`src/rtl/seg595_pkg.sv`:
```
// Shared types and sizing helpers for the multiplexed 74HC595 seven-segment scanner.
package seg595_pkg;

   typedef enum logic [1:0] {
      IDLE,
      SHIFT,
      LATCH,
      HOLD
   } state_t;

   function automatic int frame_w(input int digits, input int seg_w);
      return digits + seg_w;
   endfunction

   // Counter width able to hold 0..n-1, never narrower than one bit.
   function automatic int idx_w(input int n);
      return (n > 1) ? $clog2(n) : 1;
   endfunction

endpackage

```
`src/rtl/hc595_serializer.sv`:
```
// Shifts one W-bit frame LSB first into a 595 chain, then pulses the storage clock.
module hc595_serializer
   import seg595_pkg::*;
#(
   parameter int W       = 14,
   parameter int CLK_DIV = 2
) (
   input  logic         clk,
   input  logic         rst_n,
   input  logic         start,
   input  logic [W-1:0] frame,
   output logic         ds,
   output logic         shcp,
   output logic         stcp,
   output logic         done
);

   localparam int BIT_W = idx_w(W);
   localparam int PH_W  = idx_w(2 * CLK_DIV);
   localparam int LAT_W = idx_w(CLK_DIV);

   localparam logic [BIT_W-1:0] BIT_LAST = BIT_W'(W - 1);
   localparam logic [PH_W-1:0]  PH_LAST  = PH_W'(2 * CLK_DIV - 1);
   localparam logic [PH_W-1:0]  PH_HALF  = PH_W'(CLK_DIV);
   localparam logic [LAT_W-1:0] LAT_LAST = LAT_W'(CLK_DIV - 1);

   state_t             mode_reg, mode_next;
   logic [W-1:0]       shift_reg, shift_next;
   logic [BIT_W-1:0]   bit_reg, bit_next;
   logic [PH_W-1:0]    ph_reg, ph_next;
   logic [LAT_W-1:0]   lat_reg, lat_next;
   logic               ds_reg, shcp_reg, stcp_reg, done_reg;
   logic               ds_next, shcp_next, stcp_next, done_next;

   always_comb begin
      mode_next  = mode_reg;
      shift_next = shift_reg;
      bit_next   = bit_reg;
      ph_next    = ph_reg;
      lat_next   = lat_reg;
      case (mode_reg)
         SHIFT: begin
            if (ph_reg == PH_LAST) begin
               ph_next = '0;
               if (bit_reg == BIT_LAST) begin
                  mode_next = LATCH;
                  lat_next  = '0;
               end else begin
                  bit_next   = bit_reg + 1'b1;
                  shift_next = shift_reg >> 1;
               end
            end else begin
               ph_next = ph_reg + 1'b1;
            end
         end
         LATCH: begin
            if (lat_reg == LAT_LAST) begin
               mode_next = IDLE;
            end else begin
               lat_next = lat_reg + 1'b1;
            end
         end
         default: begin
            if (start) begin
               mode_next  = SHIFT;
               shift_next = frame;
               bit_next   = '0;
               ph_next    = '0;
            end
         end
      endcase
   end

   // Pin levels are derived from the next state and registered, so they are
   // glitch-free and line up exactly with the phase they describe.
   always_comb begin
      ds_next   = (mode_next == SHIFT) & shift_next[0];
      shcp_next = (mode_next == SHIFT) && (ph_next >= PH_HALF);
      stcp_next = (mode_next == LATCH);
      done_next = (mode_next == LATCH) && (lat_next == LAT_LAST);
   end

   always_ff @(posedge clk or negedge rst_n) begin
      if (!rst_n) begin
         mode_reg  <= IDLE;
         shift_reg <= '0;
         bit_reg   <= '0;
         ph_reg    <= '0;
         lat_reg   <= '0;
         ds_reg    <= 1'b0;
         shcp_reg  <= 1'b0;
         stcp_reg  <= 1'b0;
         done_reg  <= 1'b0;
      end else begin
         mode_reg  <= mode_next;
         shift_reg <= shift_next;
         bit_reg   <= bit_next;
         ph_reg    <= ph_next;
         lat_reg   <= lat_next;
         ds_reg    <= ds_next;
         shcp_reg  <= shcp_next;
         stcp_reg  <= stcp_next;
         done_reg  <= done_next;
      end
   end

   assign ds   = ds_reg;
   assign shcp = shcp_reg;
   assign stcp = stcp_reg;
   assign done = done_reg;

endmodule

```
`src/rtl/seg_595_dyn_scan.sv`:
```
// Time-multiplexed seven-segment driver: one {digit-select, segments} frame per
// scan slot, shifted into a daisy-chained 74HC595 pair.
module seg_595_dyn_scan
   import seg595_pkg::*;
#(
   parameter int DIGITS   = 6,
   parameter int SEG_W    = 8,
   parameter int CLK_DIV  = 2,
   parameter int SCAN_CYC = 50000
) (
   input  logic                      sys_clk,
   input  logic                      sys_rst_n,
   input  logic [DIGITS*SEG_W-1:0]   seg_data,
   input  logic                      en,
   output logic                      ds,
   output logic                      shcp,
   output logic                      stcp,
   output logic                      oe,
   output logic [$clog2(DIGITS)-1:0] digit_idx,
   output logic                      frame_done
);

   localparam int FRAME_W = frame_w(DIGITS, SEG_W);
   localparam int IDX_W   = $clog2(DIGITS);
   localparam int SLOT_W  = idx_w(SCAN_CYC);

   localparam logic [IDX_W-1:0]  DIG_LAST  = IDX_W'(DIGITS - 1);
   localparam logic [SLOT_W-1:0] SLOT_LAST = SLOT_W'(SCAN_CYC - 1);

   state_t              state_reg, state_next;
   logic [SLOT_W-1:0]   slot_reg, slot_next;
   logic [IDX_W-1:0]    digit_reg, digit_next;
   logic                oe_reg;

   logic [SEG_W-1:0]    seg_arr [DIGITS];
   logic [DIGITS-1:0]   sel_n;
   logic [FRAME_W-1:0]  frame;
   logic                ser_start, ser_ds, ser_shcp, ser_stcp, ser_done;

   for (genvar gi = 0; gi < DIGITS; gi++) begin : g_digit
      assign seg_arr[gi] = seg_data[gi*SEG_W +: SEG_W];
      assign sel_n[gi]   = (digit_reg != IDX_W'(gi));
   end

   // The serializer copies this frame when it accepts start, which is the
   // snapshot that keeps later seg_data changes out of the frame in flight.
   assign frame     = {sel_n, seg_arr[digit_reg]};
   assign ser_start = (state_reg == IDLE);

   always_comb begin
      state_next = state_reg;
      digit_next = digit_reg;
      case (state_reg)
         IDLE: state_next = SHIFT;
         SHIFT: begin
            if (ser_done) begin
               state_next = HOLD;
            end else if (ser_stcp) begin
               state_next = LATCH;
            end
         end
         LATCH: begin
            if (ser_done) begin
               state_next = HOLD;
            end
         end
         HOLD: begin
            if (slot_reg == SLOT_LAST) begin
               state_next = IDLE;
               digit_next = (digit_reg == DIG_LAST) ? '0 : digit_reg + 1'b1;
            end
         end
         default: state_next = IDLE;
      endcase
      slot_next = (state_next == IDLE) ? '0 : slot_reg + 1'b1;
   end

   always_ff @(posedge sys_clk or negedge sys_rst_n) begin
      if (!sys_rst_n) begin
         state_reg <= IDLE;
         slot_reg  <= '0;
         digit_reg <= '0;
         oe_reg    <= 1'b1;
      end else begin
         state_reg <= state_next;
         slot_reg  <= slot_next;
         digit_reg <= digit_next;
         oe_reg    <= ~en;
      end
   end

   hc595_serializer #(
      .W       (FRAME_W),
      .CLK_DIV (CLK_DIV)
   ) u_ser (
      .clk   (sys_clk),
      .rst_n (sys_rst_n),
      .start (ser_start),
      .frame (frame),
      .ds    (ser_ds),
      .shcp  (ser_shcp),
      .stcp  (ser_stcp),
      .done  (ser_done)
   );

   assign ds         = ser_ds;
   assign shcp       = ser_shcp;
   assign stcp       = ser_stcp;
   assign frame_done = ser_done;
   assign oe         = oe_reg;
   assign digit_idx  = digit_reg;

endmodule
```
`config.mk`:
```
export PLATFORM = ihp-sg13g2
export DESIGN_NAME = seg_595_dyn_scan
export DESIGN_NICKNAME = d
export VERILOG_FILES = /design/src/rtl/seg595_pkg.sv /design/src/rtl/hc595_serializer.sv /design/src/rtl/seg_595_dyn_scan.sv
export SDC_FILE = /design/constraint.sdc
export NUM_CORES = 1
export LEC_CHECK = 0
export BUFFER_PORTS_ARGS = -buffer_cell sg13g2_buf_2
export CAP_MARGIN = 5
export CORE_MARGIN = 20
export CORE_UTILIZATION = 49
export DETAILED_ROUTE_END_ITERATION = 8
export HOLD_SLACK_MARGIN = 0.08
export PLACE_DENSITY_LB_ADDON = 0.05
export SETUP_SLACK_MARGIN = 0.3
export SYNTH_ARGS = -nofsm -noshare
export SYNTH_HDL_FRONTEND = slang
export SYNTH_SLANG_ARGS = --single-unit
```
`constraint.sdc`:
```
create_clock -name sys_clk -period 1.4 [get_ports sys_clk]
set_clock_uncertainty 0.15 [all_clocks]
set_input_delay 0.28 -clock sys_clk [delete_from_list [all_inputs] [get_ports sys_clk]]
set_output_delay 0.28 -clock sys_clk [all_outputs]
set_load 0.005 [all_outputs]
```
=== Word-level counts from Yosys, hierarchy flattened ===
Index checks and enable logic that the tools add are counted.

* Bits in registers: 49
* Word-level logic and storage cells: 81

* Add/sub/neg operators: 5
* Magnitude comparators: 2
* Eq/ne operators: 18
* Multiplexer cells: 30
* Bitwise operators: 4
* Reductions and logical operators: 8

{| class="wikitable"
|+ Operator list
! kind !! count
|-
| two-way mux 14 bit || 3
|-
| case mux 14 bit (2 select lines) || 1
|-
| binary-select mux 8 bit (select 3 bit) || 1
|-
| two-way mux 2 bit || 10
|-
| adder 16 x 1 -> 16 bit (second input constant) || 1
|-
| == test 16 bit (second input constant) || 1
|-
| two-way mux 16 bit || 1
|-
| two-way mux 8 bit || 2
|-
| two-way mux 4 bit || 3
|-
| == test 2 bit (second input constant) || 5
|-
| case mux 2 bit (2 select lines) || 2
|-
| case mux 2 bit (4 select lines) || 1
|-
| case mux 4 bit (2 select lines) || 1
|-
| == test 2 x 1 -> 1 bit (second input constant) || 3
|-
| inequality test 3 x 2 -> 1 bit (second input constant) || 2
|-
| inequality test 3 bit (second input constant) || 2
|-
| adder 4 x 1 -> 4 bit (second input constant) || 1
|-
| == test 4 bit (second input constant) || 1
|-
| >= comparator 4 bit (second input constant) || 1
|-
| logical NOT 2 bit || 2
|-
| inverter 3 -> 4 bit || 1
|-
| AND reduction 4 bit || 1
|-
| adder 3 x 1 -> 3 bit (second input constant) || 1
|-
| == test 3 bit (second input constant) || 1
|-
| 15 further kinds || 19
|}

=== Depth between registers and ports, before layout ===
Gate-level depths: netlist (run 1).

* Depth after elaboration: 7
* Gate-level depth with buffers: 7

=== Modules after synthesis ===
From an unflattened synthesis (run 1), not the netlist that was laid out.

* Cell total of the unflattened synthesis: 304
* Area total of the unflattened synthesis: 4883.7 µm²

{| class="wikitable"
|+ By module, submodules not included
! module !! times used !! cells an instance !! area each (µm²)
|-
| seg_595_dyn_scan || 1 || 180 || 2656.2
|-
| hc595_serializer || 1 || 124 || 2227.6
|}

=== Least setup slack after synthesis (run 1) ===
No wires, ideal clock.

* Path kind: flip-flop to flip-flop
* Start: register slot_reg[0]
* End: register digit_reg[1] (netlist: digit_idx[1])
* Arrival time: 1166 ps
* Data required time: 1130 ps
* Path slack: -35 ps
* Cell stages (with the launch flop): 6
* Path buffers: 0
* Clock period less this slack: 1435 ps
* Path through: dfrbpq_1 -> nand4_1 -> or4_1 -> nor4_2 -> nand2_2 -> mux2_1

* Longest elaborated chain between the ends: 2

{| class="wikitable"
|+ Ends and longest elaborated chain
! element !! RTL line !! source
|-
| from (decl) || seg_595_dyn_scan.sv:31 || <nowiki>logic [SLOT_W-1:0] slot_reg, slot_next;</nowiki>
|-
| from (signal assigned) || seg_595_dyn_scan.sv:86 || <nowiki>slot_reg <= slot_next;</nowiki>
|-
| == test 16 bit || seg_595_dyn_scan.sv:68 || <nowiki>if (slot_reg == SLOT_LAST) begin</nowiki>
|-
| AND reduction 2 bit (no line) || -- ||
|-
| to (signal assigned) || seg_595_dyn_scan.sv:87 || <nowiki>digit_reg <= digit_next;</nowiki>
|-
| to (decl) || seg_595_dyn_scan.sv:32 || <nowiki>logic [IDX_W-1:0] digit_reg, digit_next;</nowiki>
|}

No other way between the ends.
A chain may end at the register's enable or synchronous reset.

=== Worst setup path in the final report (run 1) ===
* Start: register slot_reg[0]
* End: register slot_reg[15]

* Longest elaborated chain between the ends: 5

{| class="wikitable"
|+ Ends and longest elaborated chain
! element !! RTL line !! source
|-
| == test 16 bit || seg_595_dyn_scan.sv:68 ||
|-
| two-way mux 2 bit || seg_595_dyn_scan.sv:68 ||
|-
| case mux 2 bit (4 select lines) || seg_595_dyn_scan.sv:53 || <nowiki>case (state_reg)</nowiki>
|-
| logical NOT 2 bit || seg_595_dyn_scan.sv:75 || <nowiki>slot_next = (state_next == IDLE) ? '0 : slot_reg + 1'b1;</nowiki>
|-
| two-way mux 16 bit (*) || seg_595_dyn_scan.sv:75 ||
|-
| via slot_next[15] || seg_595_dyn_scan.sv:31 ||
|}

Mark *: on every way through the listed nets, which the timed path passes. The rest lies on a longest branch.

==> flow_summary_export.csv, run 1 <==
group,metric,value,unit
run_status,outcome,"completed",
grt,grt_start_max_net_pins,9,
detailed_routing,drc_errors,0,
sta,fin_tns_setup,0,ns
synthesis,synth.net_count,327,
synthesis,seq_area_frac_synth,0.525,
synthesis,synth.top_cell.area_share,0.525,
floorplan,start_util,0.525,
detailed_routing,vias,2469,
synthesis,syn_area,0.00457,mm^2
floorplan,tap_cells,0,
sta,timing.fmax,771,MHz
clocking,cts_buffers,9,
pwr,peakVddDrop,7.34,mV
grt,grt_pass1_vias,2455,
placed_design,post-place-ws,0.0585,ns
floorplan,die_h,137,um
grt,gr-usage-metal3,0.121,
clocking,clkTransAtPathRegs,0.05,ns
final_layout,fin_util,0.723,
sta,tightest_slew,0.225,ns
floorplan,io_pins,59,
final_layout,n_antenna_cell,0,
final_layout,fillCellCount,396,
detailed_routing,wl_per_cell,24.8,um
sta,period_share,0.926,
sta,hold_ws,0.136,ns
synthesis,synthTopCellsByArea,"dfrbpq_1, a22oi_1, nand2_1, nor2_1, o21ai_1",
detailed_routing,viasPerCell,5.84,
synthesis,ys_seq_elements,49,
floorplan,core_area,0.00871,mm^2
pwr,cellLeakagePower,0.197,uW
job,maxCapViolations,0,
clocking,cts_root_buffer,"buf_4",
critical_path,path_class,"flip-flop to flip-flop",
sta,rsz0062_at_grt,"true",
synthesis,synthDistinctLibCells,29,
critical_path,cp_data_required_time,1.36,ns
detailed_routing,first_pass_iters,4,
worst_hold_path,hp-class,"input pin to flip-flop",
grt,antenna_found_initial,0,
pwr,pwr_density_cell,397,mW/mm^2
critical_path,cp.arrival,1.26,ns
sta,fin_crit,1.30,ns
pwr,swShare,0.139,
clocking,clock_path_buffers,2,
final_layout,largest_reg_flops,16,
final_layout,synthToLayoutAreaGrowth,37.6,%
sta,setup_viol,0,
pwr,p_int,2150,uW
sta,hold_viol,0,
grt,grt_use_metal4,0.00103,
clocking,numClockSinks,49,
detailed_routing,drtIter0Drc,156,
clocking,clk_latency,0.23,ns
critical_path,crit_path_end_kind,"flip-flop",
grt,metal2_usage,0.196,
grt,grt-ovfl-total,0,
critical_path,critPathMaxFanout,2,
grt,grt_pass1_wl,15800,um
sta,relSlewSlack,0.910,
floorplan,fp.dieW,137,um
detailed_routing,totalWireLength,10500,um
placed_design,gp_congestion,0.547,
placed_design,dp_hpwl,7520,um
sta,worst_slack,0.103,ns
final_layout,layout_common_cells,"buf_2, buf_1, dfrbpq_1, a22oi_1, o21ai_1",
critical_path,startpoint_type,"flip-flop",
sta,drv_fanout,0,
synthesis,synth_area_per_cell,16.6,um^2
pwr,switching_power,347,uW
floorplan,core.rowCount,24,
placed_design,io_buffers,58,
pwr,seqPwrFrac,0.740,
grt,grt_usage,0.0775,
grt,top_usage_layer,"Metal2",
final_layout,nets,469,
synthesis,ys_warn_count,1,
final_layout,final_common_cell,"buf_2",
clocking,cts_tree,"built",
floorplan,dieArea,0.0187,mm^2
pwr,pwr-share-clk,0.222,
synthesis,yosysTopAreaCell,"dfrbpq_1",
pwr,comb_power_share,0.038,
synthesis,syn_inst,276,
clocking,cts_max_level,3,
sta,slew_violations,0,
final_layout,drive_above_1_share,0.404,
detailed_routing,ant_nets,0,
==> metal layers <==
layer   routed length, um  vias to the layer above
Metal4                276                        0
Metal5                  0                        -
Metal3               4380                       57
Metal2               5840                     1116
Metal1                  -                     1296
==> Yosys cell counts <==
library cell and n:
or3_2 1, or2_1 1, a21o_1 2, or3_1 2, dfrbpq_1 49, inv_1 15
nor4_1 1, and2_1 10, a22oi_1 27, and3_1 2, nor2_1 28, buf_1 11
or4_2 1, nor4_2 1, nor3_1 7, nand4_1 6, a21oi_1 13, nand3_1 9
mux2_1 3, nor2b_1 5, o21ai_1 22, xnor2_1 11, nand2_1 29, xor2_1 9
a221oi_1 1, mux4_1 1, or4_1 2, nand2b_1 6, nand2_2 1
==> final cells by class <==
type	count	area [um^2]	share of cell area
clock buffers	9	131	0.0208
clock inverters	7	38.1	0.00605
inverters	15	88.9	0.0141
multi-input cells	201	2180	0.347
flip-flops and latches	49	2430	0.386
repair buffers	142	1420	0.226
==> worst paths after layout <==
path	from	end	slack (ns)	depth (start not counted)
setup / recovery	slot_reg[0]$_DFF_PN0_	slot_reg[15]$_DFF_PN0_	0.10	6
hold / removal	seg_data[43]	u_ser.shift_reg[3]$_DFFE_PN0P_	0.14	3
setup reg to reg	slot_reg[0]$_DFF_PN0_	slot_reg[15]$_DFF_PN0_	0.10	6
hold reg to reg	slot_reg[10]$_DFF_PN0_	slot_reg[10]$_DFF_PN0_	0.14	1
max in group asynchronous	sys_rst_n	digit_idx[2]$_DFFE_PN0P_	0.59	3
min in group asynchronous	sys_rst_n	u_ser.stcp$_DFF_PN0_	0.26	2
==> through the flow <==
| step | cell area, um^2 | total power, uW | std cells |
|---|---|---|---|
| final | 6290 | 2500 | 423 |
| after global routing | 6290 | 2570 | 423 |
| after CTS | 5900 | 2510 | 405 |
| after detailed placement | 5320 | 1960 | 357 |
| after global placement | 5320 | 1960 | 357 |
| after floorplan | 4670 | 1890 | 276 |
==> what timing repair did <==
item / 4_1_cts / 5_1_grt
gates resized for setup: 43 / 47
endpoints found under the setup margin: 38 / 41
hold buffers: 1 / 0
hold endpoints to repair: 1 / 0
pin swaps: 23 / 30
setup buffers: 31 / 18
==> critical path, stage by stage (launching register included) <==
cell and delay [ns]:
dfrbpq_2 0.19, nand4_1 0.14, buf_2 0.12, nor4_2 0.14, nand4_1 0.22, xnor2_1 0.17, nor2_2 0.06
==> kinds of logic after synthesis <==
| group | Yosys count | share of synthesized area |
|---|---|---|
| AND/OR/NAND/NOR | 112 | 0.214 |
| multiplexers | 4 | 0.0202 |
| buffers and inverters | 26 | 0.0353 |
| XOR/XNOR | 20 | 0.0635 |
| flip-flops | 49 | 0.525 |
| AO/OA/AOI/OAI | 65 | 0.142 |
==> power groups by stage <==
| stage | registers [uW] | clock network (uW) | logic (uW) |
|---|---|---|---|
| finish | 1850 | 556 | 94.5 |
| global route | 1850 | 621 | 103 |
| CTS | 1850 | 570 | 91.9 |
| detailed placement | 1870 | 0 | 89.2 |
| global placement | 1870 | 0 | 88.7 |
| floorplan | 1870 | 0 | 15.7 |
(Power assumes the default switching activity.)
==> run 2: changes to the inputs <==
- CORE_MARGIN: 20 -> not set
==> run 2 against run 1 <==
Die area is 7.2% lower. Maximum frequency is 6.7% higher. Final cell count is 0.71% lower. Total power rose by 0.37%. Clock power is 2% higher. Core utilization shrank 4.3 points. Routed wire length fell by 2.5%. Critical endpoint is now u_ser.bit_reg[0]$_DFFE_PN0P_.
==> flow_summary_export.csv, run 2 (synthesized netlist as in run 1, its figures left out) <==
group,metric,value,unit
critical_path,path_class,"flip-flop to flip-flop",
final_layout,fillCellCount,475,
sta,setup_viol,0,
clocking,cts_root_buffer,"buf_4",
sta,timing.fmax,823,MHz
detailed_routing,vias,2468,
floorplan,die_h,132,um
floorplan,start_util,0.504,
worst_hold_path,hp-class,"input pin to asynchronous set/reset pin",
clocking,cts_buffers,9,
sta,rsz0062_at_grt,"true",
final_layout,final_cell_area,0.00617,mm^2
final_layout,layout_common_cells,"buf_2, buf_1, dfrbpq_1, a22oi_1, o21ai_1",
run_status,outcome,"completed",
pwr,comb_power_share,0.038,
grt,grt-ovfl-total,0,
floorplan,tap_cells,0,
placed_design,gp_congestion,0.489,
detailed_routing,wl_metal4,280,um
floorplan,fp.dieW,132,um
pwr,peakVddDrop,4.11,mV
job,maxCapViolations,0,
detailed_routing,metal2_length,5950,um
grt,grt_pass1_wl,15700,um
pwr,cellLeakagePower,0.218,uW
final_layout,final_common_cell,"buf_2",
pwr,pwr-share-clk,0.225,
pwr,pwr_density_cell,407,mW/mm^2
placed_design,io_buffers,58,
detailed_routing,wl_per_cell,24.4,um
critical_path,critPathMaxFanout,4,
final_layout,largest_reg_flops,16,
pwr,seqPwrFrac,0.737,
clocking,clkTransAtPathRegs,0.05,ns
final_layout,n_antenna_cell,0,
clocking,clock_path_buffers,2,
pwr,swShare,0.141,
sta,fin_crit,1.22,ns
placed_design,dp_hpwl,7370,um
detailed_routing,ant_nets,0,
detailed_routing,dr_wl_metal3,4000,um
critical_path,cp.arrival,1.18,ns
detailed_routing,drtIter0Drc,138,
detailed_routing,drc_errors,0,
pwr,p_int,2150,uW
final_layout,nets,466,
detailed_routing,totalWireLength,10200,um
sta,hold_viol,0,
clocking,numClockSinks,49,
detailed_routing,viasPerCell,5.88,
grt,grt_usage,0.0809,
sta,drv_fanout,0,
sta,hold_ws,0.107,ns
grt,grt_start_max_net_pins,9,
clocking,cts_tree,"built",
sta,tightest_slew,0.210,ns
sta,relSlewSlack,0.916,
detailed_routing,first_pass_iters,4,
grt,antenna_found_initial,0,
floorplan,core_area,0.00907,mm^2
pwr,switching_power,355,uW
sta,fin_tns_setup,0,ns
final_layout,synthToLayoutAreaGrowth,34.8,%
grt,grt_pass1_vias,2447,
placed_design,place_area,0.00532,mm^2
critical_path,startpoint_type,"flip-flop",
sta,slew_violations,0,
sta,period_share,0.868,
critical_path,crit_path_end_kind,"flip-flop",
final_layout,drive_above_1_share,0.350,
clocking,clk_latency,0.23,ns
floorplan,io_pins,59,
floorplan,dieArea,0.0173,mm^2
clocking,cts_max_level,3,
critical_path,cp_data_required_time,1.37,ns
floorplan,core.rowCount,25,
## run 2: timing repair
item | in CTS | in global routing
pin swaps | 22 | 21
gates resized for setup | 44 | 25
hold buffers | 1 | 0
endpoints found under the hold margin | 1 | 0
setup endpoints to repair | 36 | 46
setup buffers | 34 | 12
## run 2: worst paths after layout
kind	start	end	slack [ns]	cells after the start
setup / recovery	u_ser.bit_reg[1]$_DFFE_PN0P_	u_ser.bit_reg[0]$_DFFE_PN0P_	0.18	8
hold / removal	sys_rst_n	u_ser.done$_DFF_PN0_	0.11	1
setup reg to reg	u_ser.bit_reg[1]$_DFFE_PN0P_	u_ser.bit_reg[0]$_DFFE_PN0P_	0.18	8
hold reg to reg	u_ser.shift_reg[13]$_DFFE_PN0P_	u_ser.shift_reg[13]$_DFFE_PN0P_	0.15	2
max in group asynchronous	sys_rst_n	slot_reg[15]$_DFF_PN0_	0.62	3
min in group sys_clk	seg_data[47]	u_ser.shift_reg[7]$_DFFE_PN0P_	0.12	3
## run 2: per-layer routing
metal	part of all wire	global-route usage
Metal5	0	0
Metal3	0.39	0.116
Metal2	0.58	0.222
Metal4	0.027	0
## run 2: critical path, stage by stage, from the launching register on
cell and delay, ns:
dfrbpq_2 0.20, inv_2 0.04, nand4_1 0.15, buf_2 0.13, a21oi_2 0.11, buf_1 0.11
buf_1 0.07, buf_1 0.07, mux2_1 0.08
## run 2: cell type report
type                    count  area [um^2]  area share
clock buffers               9          131      0.0212
clock inverters             7         38.1     0.00618
inverters                  15         87.1      0.0141
multi-input cells         201         2120       0.344
flip-flops and latches     49         2430       0.395
repair buffers            139         1360       0.220
## run 2: power by group through the flow
stage	Clock, uW	Sequential (uW)	Combinational [uW]
after floorplan	0	1870	15.7
final	565	1850	94.5
after global routing	632	1850	103
after detailed placement	0	1870	91.9
after global placement	0	1870	90.3
after CTS	580	1850	94.4
## run 2: per-stage QoR
stage          utilization  std cells  setup WS [ns]  total power [uW]
2_1_floorplan            -        276        -0.0115              1890
3_3_place_gp         0.586        357          0.136              1960
3_5_place_dp         0.586        357          0.116              1970
4_1_cts              0.653        408          0.157              2520
5_1_grt              0.680        420          0.120              2580
6_report             0.680        420          0.185              2510
==> run 3: changes to the inputs <==
- CORE_UTILIZATION: 49 -> 37
- HOLD_SLACK_MARGIN: 0.08 -> not set
==> run 3 against run 2 <==
Critical path depth fell by 1. Combinational power down 1%. Maximum frequency fell by 3.5%. Sequential cell count is the same. Via count down 5.3%. Sequential power about the same. Worst hold slack better by 0.029 ns. Core utilization down 18 points. Sequential share of layout area is 0.61 points higher. Largest power group unchanged. Highest routed layer unchanged.
==> flow_summary_export.csv, run 3 (synthesized netlist as in run 1, its figures left out) <==
group,metric,value,unit
critical_path,path_class,"flip-flop to flip-flop",
sta,slew_violations,0,
final_layout,drive_above_1_share,0.343,
floorplan,core_area,0.0122,mm^2
sta,period_share,0.899,
pwr,p_int,2150,uW
floorplan,fp.dieW,146,um
critical_path,rr_worst_depth,7,
floorplan,tap_cells,0,
critical_path,rr_endpoint,"slot_reg[15]$_DFF_PN0_",
sta,timing.fmax,794,MHz
placed_design,gp_congestion,0.566,
sta,tightest_slew,0.239,ns
critical_path,worst-path-buf-inv,2,
critical_path,setup.worst_path.end,"slot_reg[15]$_DFF_PN0_",
sta,worst_slack,0.141,ns
critical_path,cp_data_required_time,1.36,ns
pwr,switching_power,354,uW
placed_design,dp_cells,359,
sta,drv_fanout,0,
sta,relSlewSlack,0.905,
pwr,comb_power_share,0.037,
pwr,pwr-share-clk,0.226,
critical_path,worstPathCellList,"nand4_1, buf_2, buf_2, nor4_2, nand4_1, xnor2_1, nor2_1",
clocking,cts_root_buffer,"buf_4",
grt,grt_start_max_net_pins,9,
critical_path,crit_family,"simple AND/OR/NAND/NOR gates",
clocking,cts_buffers,9,
critical_path,max_stage_delay,0.19,ns
floorplan,io_pins,59,
final_layout,synthToLayoutAreaGrowth,32.4,%
final_layout,fillCellCount,727,
sta,fin_crit,1.26,ns
clocking,clock_path_buffers,2,
clocking,clk_latency,0.23,ns
detailed_routing,drtIter0Drc,79,
detailed_routing,drc_errors,0,
critical_path,crit_path_end_kind,"flip-flop",
detailed_routing,first_pass_iters,4,
placed_design,post-place-ws,0.0214,ns
critical_path,slowest_stage,"dfrbpq_2",
pwr,pwr_density_cell,414,mW/mm^2
sta,rsz0062_at_grt,"true",
clocking,cts_max_level,3,
critical_path,startpoint_type,"flip-flop",
detailed_routing,viasPerCell,5.73,
job,maxCapViolations,0,
final_layout,n_antenna_cell,0,
detailed_routing,wl_per_cell,23.4,um
pwr,seqPwrFrac,0.737,
clocking,numClockSinks,49,
detailed_routing,totalWireLength,9550,um
placed_design,io_buffers,58,
floorplan,core.rowCount,29,
sta,setup_viol,0,
grt,grt_pass1_wl,15200,um
floorplan,die_h,146,um
final_layout,nets,454,
floorplan,start_util,0.376,
clocking,cts_tree,"built",
sta,hold_ws,0.135,ns
clocking,clkTransAtPathRegs,0.05,ns
pwr,peakVddDrop,5.82,mV
grt,grt-ovfl-total,0,
pwr,swShare,0.141,
grt,antenna_found_initial,0,
critical_path,critPathMaxFanout,3,
final_layout,layout_common_cells,"buf_2, buf_1, dfrbpq_1, a22oi_1",
critical_path,cp-startpoint,"slot_reg[3]$_DFF_PN0_",
critical_path,cp.arrival,1.22,ns
detailed_routing,vias,2338,
critical_path,worst-path-stages,7,
detailed_routing,ant_nets,0,
final_layout,final_common_cell,"buf_2",
floorplan,dieArea,0.0214,mm^2
final_layout,largest_reg_flops,16,
sta,hold_viol,0,
grt,grt_usage,0.0623,
worst_hold_path,hp-class,"input pin to flip-flop",
grt,grt_pass1_vias,2520,
pwr,cellLeakagePower,0.414,uW
critical_path,rrSetupSlack,0.14,ns
final_layout,finalNonFillerCells,408,
pwr,power,2510,uW
run_status,outcome,"completed",
critical_path,crit-reg2reg-launch,"slot_reg[3]$_DFF_PN0_",
placed_design,dp_hpwl,7180,um
sta,fin_tns_setup,0,ns
[run 3: cell count changes in the layout (fill, tap and decap cells not counted), sizes merged]
cell	change
buf	-12
[run 3: power by group through the flow]
stage / Clock (uW) / Combinational [uW] / Sequential [uW]
final: 566 / 93.5 / 1850
after global routing: 643 / 103 / 1850
after CTS: 588 / 94.7 / 1850
after detailed placement: 0 / 92.7 / 1870
after global placement: 0 / 91.6 / 1870
after floorplan: 0 / 15.7 / 1870
[run 3: worst min path at each step]
stage	from	endpoint	slack (ns)	cells after the start
2_1_floorplan	slot_reg[0]$_DFF_PN0_	slot_reg[0]$_DFF_PN0_	0.10	1
3_3_place_gp	slot_reg[0]$_DFF_PN0_	slot_reg[0]$_DFF_PN0_	0.11	1
3_5_place_dp	slot_reg[0]$_DFF_PN0_	slot_reg[0]$_DFF_PN0_	0.11	1
4_1_cts	seg_data[45]	u_ser.shift_reg[5]$_DFFE_PN0P_	0.13	3
5_1_grt	sys_rst_n	u_ser.shcp$_DFF_PN0_	0.13	1
6_report	seg_data[46]	u_ser.shift_reg[6]$_DFFE_PN0P_	0.14	3
[run 3: layer usage]
metal / up-vias / global-route usage / wire (um)
Metal1: 1261 / - / -
Metal2: 1057 / 0.138 / 4490
Metal3: 20 / 0.113 / 4900
Metal4: 0 / 0 / 158
Metal5: - / 0 / 0
[run 3: stage by stage]
stage,cell area [um^2],utilization
final,6050,0.498
after global routing,6050,0.498
after CTS,5830,0.479
after detailed placement,5350,0.441
after global placement,5350,0.441
after floorplan,4670,-
[run 3: cell type report]
cell class                      instances  area (um^2)  area share
Clock buffer                            9          131      0.0216
Clock inverter                          7         38.1     0.00629
Inverter                               15         88.9      0.0147
Multi-Input combinational cell        201         2100       0.347
Sequential cell                        49         2430       0.401
Timing Repair Buffer                  127         1270       0.209
[run 3: timing repair]
item | CTS | global route
hold buffers | 1 | 0
pin swaps | 14 | 24
endpoints found under the setup margin | 35 | 40
gates resized for setup | 33 | 29
setup buffers | 17 | 15
endpoints found under the hold margin | 1 | 0
[run 3: worst register-to-register path: stages, from the launching register on]
cell	delay, ns
dfrbpq_2	0.19
nand4_1	0.11
buf_2	0.10
buf_2	0.09
nor4_2	0.15
nand4_1	0.17
xnor2_1	0.12
nor2_1	0.05
